The PDK used here is IHP SG13G2 with a modified .lib file: the timing, capacitance and power values were changed, while the .lef, .gds and wire RC files are unchanged. All results below are for the modified .lib, and differ from what the original PDK gives.

[src/rtl/instr_fetch.sv]
// Instruction fetch front end: holds the PC, reads a combinational instruction
// memory and queues {pc, instr} pairs in a 2-entry queue for decode.
// Latency: a word fetched in cycle N appears on id_* in cycle N+1 (no bypass).
// Backpressure: when the queue is full and decode does not pop, mem_re drops and the PC holds.
//
// Ports:
//   clk, rst                 clock, synchronous active-high reset
//   mem_addr, mem_re         byte address / read enable to instruction memory
//   mem_instr                word returned by memory in the same cycle
//   redirect_valid/_pc       PC change from execute; flushes the queue
//   id_valid, id_ready       valid/ready handshake to decode
//   id_instr, id_pc          queue head contents (0 when the queue is empty)
module instr_fetch #(
   parameter int                    INSTR_WIDTH = 32,
   parameter int                    ADDR_WIDTH  = 10,
   parameter logic [ADDR_WIDTH-1:0] RESET_PC    = '0
) (
   input  logic                   clk,
   input  logic                   rst,
   output logic [ADDR_WIDTH-1:0]  mem_addr,
   output logic                   mem_re,
   input  logic [INSTR_WIDTH-1:0] mem_instr,
   input  logic                   redirect_valid,
   input  logic [ADDR_WIDTH-1:0]  redirect_pc,
   output logic                   id_valid,
   input  logic                   id_ready,
   output logic [INSTR_WIDTH-1:0] id_instr,
   output logic [ADDR_WIDTH-1:0]  id_pc
);

   localparam logic [ADDR_WIDTH-1:0] PC_STEP = ADDR_WIDTH'(4);

   logic [ADDR_WIDTH-1:0]  pc;
   logic [ADDR_WIDTH-1:0]  q_pc    [2];
   logic [INSTR_WIDTH-1:0] q_instr [2];
   logic                   head;
   logic                   tail;
   logic [1:0]             count;

   logic pop;
   logic can_push;

   assign id_valid = (count != 2'd0);
   assign pop      = id_valid & id_ready;
   // A pop frees a slot in the same cycle, so a full queue can still stream.
   assign can_push = (count < 2'd2) | pop;
   assign mem_re   = ~rst & ~redirect_valid & can_push;
   assign mem_addr = pc;

   assign id_instr = id_valid ? q_instr[head] : '0;
   assign id_pc    = id_valid ? q_pc[head]    : '0;

   always_ff @(posedge clk) begin
      if (rst) begin
         pc    <= RESET_PC;
         count <= 2'd0;
         head  <= 1'b0;
         tail  <= 1'b0;
      end else if (redirect_valid) begin
         // Flush wins over any pop this cycle; the popped head is squashed.
         pc    <= {redirect_pc[ADDR_WIDTH-1:2], 2'b00};
         count <= 2'd0;
         head  <= 1'b0;
         tail  <= 1'b0;
      end else begin
         if (mem_re) begin
            pc   <= pc + PC_STEP;
            tail <= ~tail;
         end
         if (pop) begin
            head <= ~head;
         end
         case ({mem_re, pop})
            2'b10:   count <= count + 2'd1;
            2'b01:   count <= count - 2'd1;
            default: count <= count;
         endcase
      end
   end

   // Queue storage needs no reset: entries are only read while count covers them.
   always_ff @(posedge clk) begin
      if (mem_re) begin
         q_pc[tail]    <= pc;
         q_instr[tail] <= mem_instr;
      end
   end

endmodule

[config.mk]
export PLATFORM = ihp-sg13g2
export DESIGN_NAME = instr_fetch
export DESIGN_NICKNAME = d
export VERILOG_FILES = /design/src/rtl/instr_fetch.sv
export SDC_FILE = /design/constraint.sdc
export NUM_CORES = 1
export LEC_CHECK = 0
export BUFFER_PORTS_ARGS = -buffer_cell sg13g2_buf_2
export CORE_UTILIZATION = 35
export CTS_CLUSTER_DIAMETER = 80
export DETAILED_ROUTE_END_ITERATION = 7
export LIB_FILES = /design/modified/sg13g2_stdcell_typ_1p20V_25C.lib
export PLACE_DENSITY_LB_ADDON = 0.05
export SETUP_SLACK_MARGIN = 0.5
export SLEW_MARGIN = 10
export SYNTH_ARGS = -nofsm -noshare
export SYNTH_HDL_FRONTEND = slang
export SYNTH_SLANG_ARGS = --single-unit
[constraint.sdc]
create_clock -name clk -period 0.8 [get_ports clk]
set_clock_uncertainty 0.1 [all_clocks]
set_input_delay 0.04 -clock clk [delete_from_list [all_inputs] [get_ports clk]]
set_output_delay 0.04 -clock clk [all_outputs]
set_load 0.02 [all_outputs]
[ihp-sg13g2_excerpts/config.mk]
# Excerpt of ihp-sg13g2/config.mk
# A value set with ?= is a default, which the design's own settings replace.
export DONT_USE_CELLS += \
sg13g2_lgcp_1 \
sg13g2_sighold \
sg13g2_slgcp_1 \
sg13g2_dfrbp_2
export IO_PLACER_V ?= Metal2
export IO_PLACER_H ?= Metal3
export CORE_MARGIN ?= 17.5
export PLACE_DENSITY ?= 0.65
export MIN_ROUTING_LAYER    ?= Metal2
export MAX_ROUTING_LAYER    ?= Metal5
[ihp-sg13g2_excerpts/tech.lef]
# Excerpt of ihp-sg13g2/lef/sg13g2_tech.lef
LAYER Metal1
  TYPE ROUTING ;
  DIRECTION HORIZONTAL ;
  PITCH 0.42 ;
  WIDTH 0.16 ;
END Metal1
LAYER Metal2
  TYPE ROUTING ;
  DIRECTION VERTICAL ;
  PITCH 0.48 ;
  WIDTH 0.20 ;
END Metal2
LAYER Metal3
  TYPE ROUTING ;
  DIRECTION HORIZONTAL ;
  PITCH 0.42 ;
  WIDTH 0.20 ;
END Metal3
LAYER Metal4
  TYPE ROUTING ;
  DIRECTION VERTICAL ;
  PITCH 0.48 ;
  WIDTH 0.20 ;
END Metal4
LAYER Metal5
  TYPE ROUTING ;
  DIRECTION HORIZONTAL ;
  PITCH 0.42 ;
  WIDTH 0.20 ;
END Metal5
# Excerpt of ihp-sg13g2/lef/sg13g2_stdcell.lef
SITE CoreSite
  CLASS CORE ;
  SIZE 0.48 BY 3.78 ;
END CoreSite
[ihp-sg13g2_excerpts/setRC.tcl]
# Excerpt of ihp-sg13g2/setRC.tcl
# kohm/um and pF/um, for estimates until the routed wires are extracted.
set_layer_rc -layer Metal2 -resistance 2.53519E-03 -capacitance 1.69121E-04
set_layer_rc -layer Metal3 -resistance 1.54329E-03 -capacitance 1.82832E-04
set_layer_rc -layer Metal4 -resistance 6.31424E-04 -capacitance 1.66454E-04
set_layer_rc -layer Metal5 -resistance 6.84051E-04 -capacitance 8.57431E-05
set_wire_rc -signal -resistance 2.07259E-03 -capacitance 1.73072E-04
set_wire_rc -clock -resistance 2.48603E-03 -capacitance 1.44812E-04
[ihp-sg13g2_excerpts/modified/cells.lib]
/* modified .lib (not the original values) */
/* An excerpt, not the whole library; the values are the modified ones that the flow read. It holds,
   for a selection of cell families, the type with the most total area after synthesis of the first
   run. It also covers part of the worst setup path after synthesis of the first run. Some of that
   path's arcs have their delay table, with only the index points near the path's slews and loads.
   Where several tables fit an arc's edges, the slowest sets its delay; tables that set no delay on
   this path are left out. Further tables are examples, with their first few index points only.
   Everything else is left out. */
/* /design/modified/sg13g2_stdcell_typ_1p20V_25C.lib (modified) */
library (sg13g2_stdcell_typ_1p20V_25C) {
  delay_model : table_lookup;
  capacitive_load_unit (1,pf);
  leakage_power_unit : "1pW";
  time_unit : "1ns";
  voltage_unit : "1V";
  nom_voltage : 1.2;
  power_lut_template (POWER_7x7ds1) {
    variable_1 : input_transition_time;
    variable_2 : total_output_net_capacitance;
  }
  lu_table_template (TIMING_DELAY_7x7ds1) {
    variable_1 : input_net_transition;
    variable_2 : total_output_net_capacitance;
  }
  power_lut_template (passive_POWER_7x1ds1) {
    variable_1 : input_transition_time;
  }
  cell (sg13g2_a21oi_1) {
    area : 9.072;
    cell_leakage_power : 129.359;
    pin (Y) {
      direction : "output";
      function : "!((A1*A2)+B1)";
      timing () {
        related_pin : "A1";
        timing_sense : negative_unate;
        timing_type : combinational;
        cell_rise (TIMING_DELAY_7x7ds1) {
          index_1 ("0.0186, 0.0966");
          index_2 ("0.001, 0.0234");
          values ( \
            "0.0328371, 0.125092", \
            "0.0508535, 0.147813" \
          );
        }
      }
      internal_power () {
        related_pin : "B1";
        rise_power (POWER_7x7ds1) {
          index_1 ("0.0186, 0.0966, 0.174");
          index_2 ("0.001, 0.0234");
          values ( \
            "0.00180792, 0.00216864", \
            "0.00176, 0.00196801", \
            "0.00188415, 0.00190629" \
          );
        }
      }
    }
    pin (A1) {
      direction : "input";
      capacitance : 0.00370712;
    }
    pin (A2) {
      direction : "input";
      capacitance : 0.00375087;
    }
    pin (B1) {
      direction : "input";
      capacitance : 0.0035403;
    }
  }
  cell (sg13g2_and2_1) {
    area : 9.072;
    cell_leakage_power : 115.592;
    pin (X) {
      direction : "output";
      function : "(A*B)";
      timing () {
        related_pin : "A";
        timing_sense : positive_unate;
        timing_type : combinational;
        cell_rise (TIMING_DELAY_7x7ds1) {
          index_1 ("0.0186, 0.0966");
          index_2 ("0.001, 0.0234");
          values ( \
            "0.0603307, 0.122925", \
            "0.0896234, 0.153103" \
          );
        }
      }
    }
    pin (A) {
      direction : "input";
      capacitance : 0.00305107;
    }
    pin (B) {
      direction : "input";
      capacitance : 0.00304334;
    }
  }
  cell (sg13g2_buf_8) {
    area : 23.5872;
    cell_leakage_power : 1032.11;
    pin (X) {
      direction : "output";
      function : "A";
      timing () {
        related_pin : "A";
        timing_sense : positive_unate;
        timing_type : combinational;
        cell_rise (TIMING_DELAY_7x7ds1) {
          index_1 ("0.0186, 0.0966");
          index_2 ("0.001, 0.1872");
          values ( \
            "0.0441376, 0.101682", \
            "0.074006, 0.132479" \
          );
        }
      }
    }
    pin (A) {
      direction : "input";
      capacitance : 0.0077092;
    }
  }
  cell (sg13g2_dfrbpq_1) {
    area : 48.9888;
    cell_leakage_power : 867.877;
    pin (Q) {
      direction : "output";
      function : "IQ";
      timing () {
        related_pin : "CLK";
        timing_sense : non_unate;
        timing_type : rising_edge;
        cell_rise (TIMING_DELAY_7x7ds1) {
          index_1 ("0.0186, 0.0966, 0.174");
          index_2 ("0.001, 0.0234");
          values ( \
            "0.121923, 0.172814", \
            "0.151229, 0.202568", \
            "0.171251, 0.222495" \
          );
        }
      }
    }
    pin (CLK) {
      direction : "input";
      capacitance : 0.00312974;
      internal_power () {
        rise_power (passive_POWER_7x1ds1) {
          index_1 ("0.0186, 0.0966, 0.174");
          values ( \
            "0.00673855, 0.0065029, 0.00651901" \
          );
        }
      }
    }
    pin (D) {
      direction : "input";
      capacitance : 0.00160417;
    }
    pin (RESET_B) {
      direction : "input";
      capacitance : 0.00574793;
    }
    ff (IQ,IQN) {
      clear : "RESET_B'";
      clocked_on : "CLK";
      next_state : "D";
    }
  }
  cell (sg13g2_inv_1) {
    area : 5.4432;
    cell_leakage_power : 59.223;
    pin (Y) {
      direction : "output";
      function : "!(A)";
      timing () {
        related_pin : "A";
        timing_sense : negative_unate;
        timing_type : combinational;
        cell_rise (TIMING_DELAY_7x7ds1) {
          index_1 ("0.0186, 0.0966");
          index_2 ("0.001, 0.0234, 0.039");
          values ( \
            "0.0129558, 0.053485, 0.0807263", \
            "0.025095, 0.0802488, 0.108575" \
          );
        }
      }
    }
    pin (A) {
      direction : "input";
      capacitance : 0.00329757;
    }
  }
  cell (sg13g2_mux2_1) {
    area : 18.144;
    cell_leakage_power : 216.778;
    pin (X) {
      direction : "output";
      function : "(!S*A0)+(S*A1)";
      timing () {
        related_pin : "S";
        timing_sense : negative_unate;
        timing_type : combinational;
        when : "(A0 * !A1)";
        cell_fall (TIMING_DELAY_7x7ds1) {
          index_1 ("0.0186, 0.0966");
          index_2 ("0.001, 0.0234");
          values ( \
            "0.120588, 0.178075", \
            "0.149633, 0.207057" \
          );
        }
      }
      internal_power () {
        related_pin : "S";
        rise_power (POWER_7x7ds1) {
          index_1 ("0.0186, 0.0966");
          index_2 ("0.001, 0.0234");
          values ( \
            "0.0087137, 0.00907908", \
            "0.00862601, 0.00897286" \
          );
        }
      }
    }
    pin (A0) {
      direction : "input";
      capacitance : 0.0025303;
    }
    pin (A1) {
      direction : "input";
      capacitance : 0.002625;
    }
    pin (S) {
      direction : "input";
      capacitance : 0.00459578;
    }
  }
  cell (sg13g2_nand2_2) {
    area : 10.8864;
    pin (Y) {
      direction : "output";
      function : "!(A*B)";
      timing () {
        related_pin : "B";
        timing_sense : negative_unate;
        timing_type : combinational;
        cell_rise (TIMING_DELAY_7x7ds1) {
          index_1 ("0.0186, 0.0966, 0.174");
          index_2 ("0.001, 0.0468, 0.078");
          values ( \
            "0.0199363, 0.073163, 0.108365", \
            "0.0395059, 0.108138, 0.144415", \
            "0.0495715, 0.136117, 0.176264" \
          );
        }
      }
    }
    pin (A) {
      direction : "input";
      capacitance : 0.00475288;
    }
    pin (B) {
      direction : "input";
      capacitance : 0.00485616;
    }
  }
  cell (sg13g2_nand2b_1) {
    area : 9.072;
    cell_leakage_power : 123.473;
    pin (Y) {
      direction : "output";
      function : "!(!A_N*B)";
    }
    pin (A_N) {
      direction : "input";
      capacitance : 0.00190585;
    }
    pin (B) {
      direction : "input";
      capacitance : 0.00257156;
    }
  }
  cell (sg13g2_nor2_1) {
    area : 7.2576;
    cell_leakage_power : 91.2159;
    pin (Y) {
      direction : "output";
      function : "!(A+B)";
    }
    pin (A) {
      direction : "input";
      capacitance : 0.00279743;
    }
    pin (B) {
      direction : "input";
      capacitance : 0.00268554;
    }
  }
  cell (sg13g2_nor2b_1) {
    area : 9.072;
    pin (Y) {
      direction : "output";
      function : "!(A+!B_N)";
      timing () {
        related_pin : "B_N";
        timing_sense : positive_unate;
        timing_type : combinational;
        cell_rise (TIMING_DELAY_7x7ds1) {
          index_1 ("0.0186, 0.0966, 0.174");
          index_2 ("0.0234, 0.039, 0.0648");
          values ( \
            "0.101599, 0.146497, 0.220681", \
            "0.118493, 0.163528, 0.237787", \
            "0.129363, 0.174382, 0.248695" \
          );
        }
      }
    }
    pin (A) {
      direction : "input";
      capacitance : 0.0026896;
    }
    pin (B_N) {
      direction : "input";
      capacitance : 0.00208466;
    }
  }
  cell (sg13g2_o21ai_1) {
    area : 9.072;
    cell_leakage_power : 178.562;
    pin (Y) {
      direction : "output";
      function : "!((A1+A2)*B1)";
      timing () {
        related_pin : "A1";
        timing_sense : negative_unate;
        timing_type : combinational;
        cell_rise (TIMING_DELAY_7x7ds1) {
          index_1 ("0.0186, 0.0966");
          index_2 ("0.001, 0.0234, 0.039");
          values ( \
            "0.0528048, 0.176665, 0.261477", \
            "0.0753252, 0.202265, 0.287301" \
          );
        }
      }
    }
    pin (A1) {
      direction : "input";
      capacitance : 0.00286582;
    }
    pin (A2) {
      direction : "input";
      capacitance : 0.00283951;
    }
    pin (B1) {
      direction : "input";
      capacitance : 0.00272819;
    }
  }
  cell (sg13g2_or3_1) {
    area : 12.7008;
    cell_leakage_power : 102.415;
    pin (X) {
      direction : "output";
      function : "(A+B+C)";
      timing () {
        related_pin : "A";
        timing_sense : positive_unate;
        timing_type : combinational;
        cell_rise (TIMING_DELAY_7x7ds1) {
          index_1 ("0.0186, 0.0966, 0.174");
          index_2 ("0.001, 0.0234");
          values ( \
            "0.0426072, 0.08725", \
            "0.0695917, 0.114495", \
            "0.0879377, 0.133562" \
          );
        }
      }
    }
    pin (A) {
      direction : "input";
      capacitance : 0.00295742;
    }
    pin (B) {
      direction : "input";
      capacitance : 0.0028815;
    }
    pin (C) {
      direction : "input";
      capacitance : 0.00273951;
    }
  }
  cell (sg13g2_tiehi) {
    area : 7.2576;
    cell_leakage_power : 65.6147;
    pin (L_HI) {
      direction : "output";
      function : "1";
    }
  }
  cell (sg13g2_xnor2_1) {
    area : 14.5152;
    cell_leakage_power : 185.029;
    pin (Y) {
      direction : "output";
      function : "!(A^B)";
      timing () {
        related_pin : "A";
        timing_sense : non_unate;
        timing_type : combinational;
        cell_rise (TIMING_DELAY_7x7ds1) {
          index_1 ("0.0186, 0.0966, 0.174");
          index_2 ("0.001, 0.0234");
          values ( \
            "0.0320937, 0.109985", \
            "0.0483433, 0.128964", \
            "0.0584378, 0.145357" \
          );
        }
      }
    }
    pin (A) {
      direction : "input";
      capacitance : 0.00539692;
    }
    pin (B) {
      direction : "input";
      capacitance : 0.00488478;
    }
  }
}
The following results are with the modified .lib, not the original.
# Cells and area after synthesis of the first run, for the excerpt's cell types
synth_cells_by_type:
  columns: ["cell", "n", "total_area_um2"]
  rows:
  - ["dfrbpq_1", 93, 4556.0]
  - ["mux2_1", 80, 1451.5]
  - ["a21oi_1", 49, 444.5]
  - ["nand2b_1", 41, 372.0]
  - ["buf_8", 8, 188.7]
  - ["xnor2_1", 8, 116.1]
  - ["nor2_1", 9, 65.3]
  - ["o21ai_1", 7, 63.5]
  - ["inv_1", 5, 27.2]
  - ["or3_1", 1, 12.7]
  - ["nand2_2", 1, 10.9]
  - ["and2_1", 1, 9.1]
  - ["nor2b_1", 1, 9.1]
  - ["tiehi", 1, 7.3]
  - ["types not in the excerpt (12)", 75, 591.5]
  - ["total", 380, 7925.3]

# Slew, load and delay along the worst setup path after synthesis of the first run
# No wires, ideal clock.
synth_path_start:
  path_type: "register to register"
  launch_clock_arrival_ns: 0.0000
synth_path_arcs:
  columns: ["cell", "arc", "edges", "input_transition_ns", "fanout", "load_pF", "cell_delay_ns"]
  rows:
  - ["dfrbpq_1", "CLK to Q", "rise to rise", 0.0000, 5, 0.0149, 0.1464]
  - ["nor2b_1", "B_N to Y", "rise to rise", 0.0549, 7, 0.0243, 0.1120]
  - ["nor2_2", "B to Y", "rise to fall", 0.1073, 2, 0.0246, 0.0462]
  - ["nand2_2", "B to Y", "fall to rise", 0.0314, 4, 0.0314, 0.0601]
  - ["buf_8", "A to X", "rise to rise", 0.0631, 10, 0.0464, 0.0754]
  - ["mux2_1", "S to X", "rise to fall", 0.0301, 1, 0.0016, 0.1264]
synth_capture:
  arrival_ns: 0.5665
  t_required_ns: 0.6057
  path_slack_ns: 0.0393

The following results are with the modified .lib, not the original.
==> results.yml, run 1 <==
floorplan:
  die_w_microns: 185
  row_count: 39
  core_sq_um: 22100
  start_util_pct: 35.9
  die_area_sq_um: 34400
  n_tap_cell: 0
  die_h_microns: 185
  io_pins: 100
clocking:
  cts_max_path_buffers: 2
  cts_sinks: 93
  h-tree-depth: 4
  numCtsBuffers: 17
  clkLatencyLatePin_ns: 0.22
  cts_root_buf: "buf_8"
  clk_pin_slew_ns: 0.02
  cts_tree: "built"
status:
  outcome: "finished, violations left"
  violations: "hold timing, fanout limit, setup timing"
yosys:
  yosys_most_used_dff: "dfrbpq_1"
  synth_top_area_share_pct: 57.5
  synthMostInstantiatedCell: "dfrbpq_1"
  avgSynthCellArea_sq_um: 20.9
  synth_area_leaders: "dfrbpq_1 57%, mux2_1 18%, a21oi_1 5.6%"
  syn-cell-area_sq_um: 7930
  netlist_instances: 380
  synthTopCellsByCount: "93 x dfrbpq_1, 80 x mux2_1, 49 x a21oi_1"
  ys_types: 26
  yosysTopAreaCell: "dfrbpq_1"
  yosysWarnings: 1
  yosysSeqAreaShare_pct: 57.5
  yosys_register_bits: 93
global_route:
  grt_max_degree: 17
  grt-ovfl-total: 0
  grt_pass1_wl_microns: 23800
  gr-usage-all-layers_pct: 6.23
  grt_pass1_vias: 3620
  antenna_found_initial: 0
cells_and_area:
  nets: 690
  synthToLayoutAreaGrowth_pct: 60.2
  drive_above_1_share_pct: 36.3
  final_core_util_pct: 57.5
  final_cells: 656
  diodes: 0
timing:
  tns_ns: -4.75
  slew_headroom_pct: 94.2
  drv_slew: 0
  hold_violations: 77
  rsz0062_at_grt: "true"
  tightest_slew_ns: 0.146
  min_period_over_period_pct: 110
  fin_crit_ns: 0.878
  setup_slack_ns: -0.0783
  fmax_mhz: 1140
  whs_ns: -0.176
  setup_violations: 124
  drv_fanout: 1
worst_hold_path:
  hold_path_depth: 2
  hold_class: "in2reg"
worst_setup_path:
  r2r_slack_ns: -0.05
  crit_chain: "buf_8 -> buf_2 -> nand2b_1 -> a21oi_2 -> buf_8"
  max_stage_delay_ns: 0.17
  cpMaxStageDelayCell: "dfrbpq_2"
  cp_common_cell: "buf_8"
  timing.rr.start: "count[1]$_SDFFE_PP0P_"
  cp-start-kind: "flip-flop"
  worstSetupPathDepth: 5
  worst_ep_arrival_time_ns: 0.74
  critical_path.top_delay_family: "buffers and inverters"
  cp_max_fo: 8
  critPathKind: "reg2out"
  cp_num_buf_inv: 3
  end_kind: "output port"
  worstSetupEndpoint: "id_instr[29]"
  reg2reg_depth: 7
  crit_required_ns: 0.66
  r2r-end: "q_instr[0][19]$_DFFE_PP_"
flow_run:
  drv_cap: 0
drt:
  drc: 0
  vias_per_cell: 4.80
  postRouteAntennaNets: 0
  routed_wl_microns: 15200
  wl_per_cell_microns: 23.1
  dr.first_iter.drc_count: 66
  drt_pass1_iterations: 4
  vias: 3146
power:
  power_leakage_nw: 875
  power_density_nw_per_um2: 875
  irDropWorstVdd_mv: 7.17
placement:
  place_congestion: 0.498
  dp_cells: 583
  portBuffers: 93
  hpwl_microns: 11200
## metal layers
metal / global-route usage (%) / vias up / wire [microns]
Metal1: - / 1811 / -
Metal5: 0 / - / 0
Metal4: 0 / 0 / 28
Metal3: 10.5 / 8 / 6900
Metal2: 14.9 / 1327 / 8250
## metrics by stage
stage	area, sq um	setup WS, ns	power [mW]
6_report	12700	-0.0783	11.1
5_1_grt	12700	-0.138	11.6
2_1_floorplan	8980	0.0797	5.72
3_5_place_dp	9950	0.00939	6.19
3_3_place_gp	9950	0.0219	6.15
4_1_cts	12300	-0.0963	11.1
## how the worst min path moves through the flow
stage	from	endpoint	slack, ns
after floorplan	rst	mem_addr[2]$_SDFFE_PP0P_	-0.02
after global placement	rst	mem_addr[2]$_SDFFE_PP0P_	0.04
after detailed placement	rst	mem_addr[2]$_SDFFE_PP0P_	0.04
after CTS	rst	mem_addr[2]$_SDFFE_PP0P_	-0.19
after global routing	rst	mem_addr[2]$_SDFFE_PP0P_	-0.19
final	rst	mem_addr[2]$_SDFFE_PP0P_	-0.18
## power breakdown
part	switching (mW)	internal (mW)	total [mW]
Clock	1.47	3.01	4.48
Combinational	0.723	1.12	1.85
Sequential	0.274	4.51	4.78
## registers in the layout, indices dropped and copies added, names as in the netlist, named ones only
register,flops
count,2
q_pc,16
head,1
tail,1
q_instr,64
mem_addr,8
## cell families after synthesis
| logic type | share of synthesized area [%] |
|---|---|
| buf+inv | 4.56 |
| xor+xnor | 1.65 |
| other cells | 0.183 |
| flops | 57.5 |
| simple gates | 11.4 |
| compound gates | 6.41 |
| mux | 18.3 |
## layout by cell type, fill, tap and decap left out, types with 7 or more instances in the layout
cell	count
a21oi_1	11
nand2_2	7
tiehi	93
nand2b_1	39
o21ai_1	7
buf_16	34
dfrbpq_1	83
buf_8	72
dfrbpq_2	10
nand2_1	38
buf_2	62
inv_1	7
xnor2_1	8
a21oi_2	38
buf_1	36
mux2_1	80
## final cells by class
cell class	count	area [sq um]
repair buffers	177	3250
multi-input cells	253	3290
clock buffers	28	829
fillers	1134	9380
tie cells	97	704
clock inverters	3	16.3
inverters	5	32.7
flip-flops and latches	93	4570
## what timing repair did
| action | CTS | global route |
|---|---|---|
| resized for setup | 111 | 33 |
| setup endpoints to repair | 143 | 143 |
| pin swaps | 29 | 12 |
| endpoints found under the hold margin | 77 | 77 |
| setup buffers | 31 | 11 |
Power figures use the tool's default switching activity.
==> run 2, diff against run 1 <==
--- a/config.mk
+++ b/config.mk
@@ -7,5 +7,5 @@
 export LEC_CHECK = 0
 export BUFFER_PORTS_ARGS = -buffer_cell sg13g2_buf_2
-export CORE_UTILIZATION = 35
+export CORE_UTILIZATION = 49
 export CTS_CLUSTER_DIAMETER = 80
 export DETAILED_ROUTE_END_ITERATION = 7
==> constraint.sdc (replaced) <==
create_clock -name clk -period 0.8 [get_ports clk]
set_clock_uncertainty 0.1 [all_clocks]
set_input_delay 0.08 -clock clk [delete_from_list [all_inputs] [get_ports clk]]
set_output_delay 0.08 -clock clk [all_outputs]
set_load 0.02 [all_outputs]
The following results are with the modified .lib, not the original.
==> results.yml, run 2 (synthesis gave the netlist of run 1 again) <==
power:
  power_density_nw_per_um2: 767
  irDropWorstVdd_mv: 9.60
  total_power_mw: 9.49
  power_leakage_nw: 457
timing:
  drv_fanout: 1
  slew_headroom_pct: 93.7
  setup_slack_ns: -0.135
  whs_ns: -0.128
  rsz0062_at_grt: "true"
  setup_violations: 128
  hold_violations: 77
  min_period_over_period_pct: 117
  drv_slew: 0
  fin_crit_ns: 0.935
  tns_ns: -8.20
  fmax_mhz: 1070
  tightest_slew_ns: 0.159
drt:
  vias_per_cell: 4.97
  drc: 0
  drt-metal2-wl_microns: 8910
  wl_metal3_microns: 6300
  dr_wl_metal4_microns: 196
  postRouteAntennaNets: 0
  vias: 3258
  dr.first_iter.drc_count: 80
  drt_pass1_iterations: 4
  wl_per_cell_microns: 23.5
  routed_wl_microns: 15400
worst_setup_path:
  cp_max_fo: 8
  r2r-end: "q_pc[1][3]$_DFFE_PP_"
  r2r_slack_ns: -0.07
  timing.rr.start: "count[1]$_SDFFE_PP0P_"
  worst_ep_arrival_time_ns: 0.75
  critPathKind: "reg2out"
  cp-start-kind: "flip-flop"
  end_kind: "output port"
  crit_required_ns: 0.62
  reg2reg_depth: 8
floorplan:
  start_util_pct: 50.1
  row_count: 33
  die_w_microns: 162
  die_h_microns: 162
  io_pins: 100
  die_area_sq_um: 26300
  n_tap_cell: 0
  core_sq_um: 15800
cells_and_area:
  final_cells: 655
  layout_common_cells: "93 x tiehi, 90 x buf_8, 82 x dfrbpq_1"
  largest_reg_flops: 64
  largest_register: "q_instr"
  final_common_cell: "tiehi"
  stdcell_area_sq_um: 12400
  synthToLayoutAreaGrowth_pct: 56.2
  fill_cells: 597
  nets: 688
  diodes: 0
  drive_above_1_share_pct: 37.4
  final_core_util_pct: 78.3
global_route:
  grt_pass1_vias: 3670
  grt_pass1_wl_microns: 24300
  gr-usage-all-layers_pct: 8.15
  grt-ovfl-total: 0
  antenna_found_initial: 0
  grt_max_degree: 17
placement:
  dpl_cell_area_sq_um: 9950
  place_congestion: 0.519
  portBuffers: 93
  hpwl_microns: 11000
  dp_cells: 585
clocking:
  clk_pin_slew_ns: 0.03
  cts_max_path_buffers: 2
  cts_root_buf: "buf_4"
  numCtsBuffers: 17
  cts_tree: "built"
  clkLatencyLatePin_ns: 0.25
  cts_sinks: 93
  h-tree-depth: 4
worst_hold_path:
  min_to: "mem_addr[9]$_SDFFE_PP0P_"
  hold_class: "in2reg"
  hp-start: "redirect_pc[9]"
  hold_path_depth: 3
status:
  violations: "hold timing, fanout limit, setup timing"
  outcome: "finished, violations left"
flow_run:
  drv_cap: 0
-- run 2: cell count changes in the layout (fill, tap and decap cells not counted), moves of 2 or more --
cell	previous run	this run
nand2b_1	39	37
buf_1	36	40
buf_8	72	90
nand2_2	7	11
nand2b_2	2	4
nand2_1	38	34
a21oi_2	38	43
buf_16	34	17
a21oi_1	11	6
buf_2	62	55
-- run 2: routing by layer --
layer / part of all wire (%) / up-vias / GRT usage, %
Metal4: 1.3 / 0 / 0.0690
Metal1: - / 1808 / -
Metal3: 41 / 33 / 12.6
Metal5: 0 / - / 0
Metal2: 58 / 1417 / 20.9
-- run 2: worst max-delay path by stage --
stage | start | cells past startpoint | endpoint
floorplan | redirect_valid | 6 | q_instr[1][0]$_DFFE_PP_
global placement | redirect_valid | 6 | q_instr[1][14]$_DFFE_PP_
detailed placement | redirect_valid | 6 | q_instr[1][4]$_DFFE_PP_
CTS | flip-flop | 5 | id_instr[29]
global route | flip-flop | 5 | id_instr[7]
finish | flip-flop | 5 | id_instr[7]
-- run 2: metrics by stage --
step	setup slack [ns]	hold WS, ns
3_3_place_gp	-0.00265	0.115
6_report	-0.135	-0.128
4_1_cts	-0.146	-0.141
2_1_floorplan	0.0697	0.0194
5_1_grt	-0.196	-0.152
3_5_place_dp	-0.0228	0.119
-- run 2: layout make-up --
cell class | count | area (sq um) | area share [%]
Clock buffer | 29 | 479 | 3.87
Clock inverter | 3 | 16.3 | 0.132
Inverter | 5 | 32.7 | 0.264
Multi-Input combinational cell | 253 | 3340 | 27.0
Sequential cell | 93 | 4580 | 37.0
Tie cell | 97 | 704 | 5.69
Timing Repair Buffer | 175 | 3230 | 26.1
-- run 2: power breakdown --
| group | switching (mW) | internal (mW) |
|---|---|---|
| sequential | 0.297 | 4.50 |
| clock | 1.23 | 1.61 |
| combinational | 0.747 | 1.11 |
-- run 2: what timing repair did --
item | 4_1_cts | 5_1_grt
endpoints found under the setup margin | 143 | 143
gates resized for setup | 130 | 23
pin swaps | 20 | 25
cloned | 0 | 0
endpoints found under the hold margin | 77 | 77
setup buffers | 32 | 6
-- run 2: critical path: stages, from the launching register on --
cell and delay, ns:
dfrbpq_2 0.16, buf_8 0.07, buf_16 0.06, nand2b_2 0.09, a21oi_2 0.06, buf_8 0.06
==> run 3, diff against run 2 <==
CORE_UTILIZATION = 55   (was 49)
TNS_END_PERCENT = 100   (was unset)
clock period = 0.95 ns   (was 0.8 ns; I/O delays follow)
The following results are with the modified .lib, not the original.
==> results.yml, run 3 (synthesis gave the netlist of run 1 again) <==
timing:
  fmax_mhz: 1020
  fin_crit_ns: 0.983
  hold_violations: 65
  min_period_over_period_pct: 103
  setup_violations: 15
  slew_headroom_pct: 94.4
  drv_slew: 0
  setup_slack_ns: -0.0327
  tightest_slew_ns: 0.141
  rsz0062_at_grt: "true"
  whs_ns: -0.112
  drv_fanout: 1
cells_and_area:
  largest_reg_flops: 64
  largest_register: "q_instr"
  layout_common_cells: "93 x tiehi, 91 x buf_8, 82 x dfrbpq_1"
  drive_above_1_share_pct: 37.7
  diodes: 0
  fill_cells: 314
  final_common_cell: "tiehi"
  nets: 691
  final_cells: 658
  synthToLayoutAreaGrowth_pct: 60.8
clocking:
  clkLatencyLatePin_ns: 0.25
  numCtsBuffers: 17
  cts_tree: "built"
  cts_max_path_buffers: 2
  clk_pin_slew_ns: 0.03
  h-tree-depth: 4
  cts_root_buf: "buf_4"
  cts_sinks: 93
power:
  power_density_nw_per_um2: 648
  power_leakage_nw: 346
  irDropWorstVdd_mv: 14.5
  total_power_mw: 8.26
worst_hold_path:
  hp-start: "redirect_pc[9]"
  hold_class: "in2reg"
worst_setup_path:
  timing.rr.start: "count[1]$_SDFFE_PP0P_"
  r2r_slack_ns: 0.07
  critical_path.top_delay_family: "buffers and inverters"
  cp_common_cell: "buf_8"
  cp_max_fo: 8
  max_stage_delay_ns: 0.16
  end_kind: "output port"
  crit_required_ns: 0.75
  cp-start-kind: "flip-flop"
  critPathKind: "reg2out"
  cpMaxStageDelayCell: "dfrbpq_2"
  cp_num_buf_inv: 3
  worst_ep_arrival_time_ns: 0.79
  crit_chain: "buf_8 -> buf_16 -> nand2b_1 -> a21oi_2 -> buf_8"
drt:
  routed_wl_microns: 19100
  drc: 0
  dr.first_iter.drc_count: 173
  vias_per_cell: 5.51
  postRouteAntennaNets: 0
  vias: 3624
  wl_per_cell_microns: 29.0
  drt_pass1_iterations: 4
floorplan:
  row_count: 31
  core_sq_um: 14000
  die_h_microns: 155
  n_tap_cell: 0
  start_util_pct: 56.6
  io_pins: 100
  die_area_sq_um: 24000
  die_w_microns: 155
status:
  outcome: "finished, violations left"
  violations: "hold timing, fanout limit, setup timing"
global_route:
  antenna_found_initial: 0
  grt_max_degree: 17
  grt_pass1_wl_microns: 26000
  gr-usage-all-layers_pct: 9.69
  grt-ovfl-total: 0
  grt_pass1_vias: 3673
placement:
  portBuffers: 93
  hpwl_microns: 11000
  place_congestion: 0.503
  dp_cells: 578
flow_run:
  drv_cap: 0
-- run 3: changes by cell type in the layout (fill, tap and decap cells not counted), moves of 2 or more --
cell	change
buf_2	-5
buf_16	+7
buf_1	-8
dlygate4sd3_1	+6
nand2_2	-2
nand2_1	+2
-- run 3: repair_timing --
action,4_1_cts,5_1_grt
setup endpoints to repair,142,143
pin swaps,17,17
setup buffers,33,8
hold endpoints to repair,77,77
gates resized for setup,161,37
hold buffers,1,6
-- run 3: final cells by class --
type                       count  area (sq um)  share of cell area [%]
clock buffer                  29           479                    3.76
clock inverter                 3          16.3                   0.128
inverter                       5          32.7                   0.256
multi-input combinational    253          3340                    26.2
sequential                    93          4580                    35.9
tie                           97           704                    5.52
timing repair buffer         178          3600                    28.2
-- run 3: report_power, final --
| group | switching, mW | internal (mW) |
|---|---|---|
| clock | 1.12 | 1.36 |
| sequential | 0.286 | 3.79 |
| combinational | 0.711 | 0.990 |
| total | 2.12 | 6.14 |
-- run 3: path summary, 6_finish.rpt --
check                                                end  cells after the start
worst max-delay path                            id_pc[3]                      5
worst min-delay path            mem_addr[9]$_SDFFE_PP0P_                      3
worst max register to register   q_instr[0][9]$_DFFE_PP_                      7
worst min register to register         tail$_SDFFE_PP0P_                      2
-- run 3: stage by stage --
| step | utilization, % | setup slack, ns | hold WS (ns) | setup TNS, ns | instance area (sq um) |
|---|---|---|---|---|---|
| after CTS | 87.1 | -0.0216 | -0.122 | -0.290 | 12200 |
| after global routing | 91.0 | -0.0923 | -0.130 | -1.98 | 12700 |
| final | 91.0 | -0.0327 | -0.112 | -0.172 | 12700 |
| after global placement | 69.6 | 0.0667 | 0.0913 | 0 | 9750 |
| after detailed placement | 69.6 | 0.0444 | 0.0986 | 0 | 9750 |
| after floorplan | - | 0.205 | 0.0344 | 0 | 9040 |
-- run 3: tightest hold or removal path: stages --
cell	delay (ns)
buf_2	0.04
nand3_1	0.04
o21ai_1	0.03
-- run 3: metal layers --
metal   up-vias  routed length, microns  GRT usage (%)
Metal4        3                     572          0.229
Metal1     1817                       -              -
Metal5        -                      22              0
Metal2     1712                   11500           26.6
Metal3       92                    6960           13.5
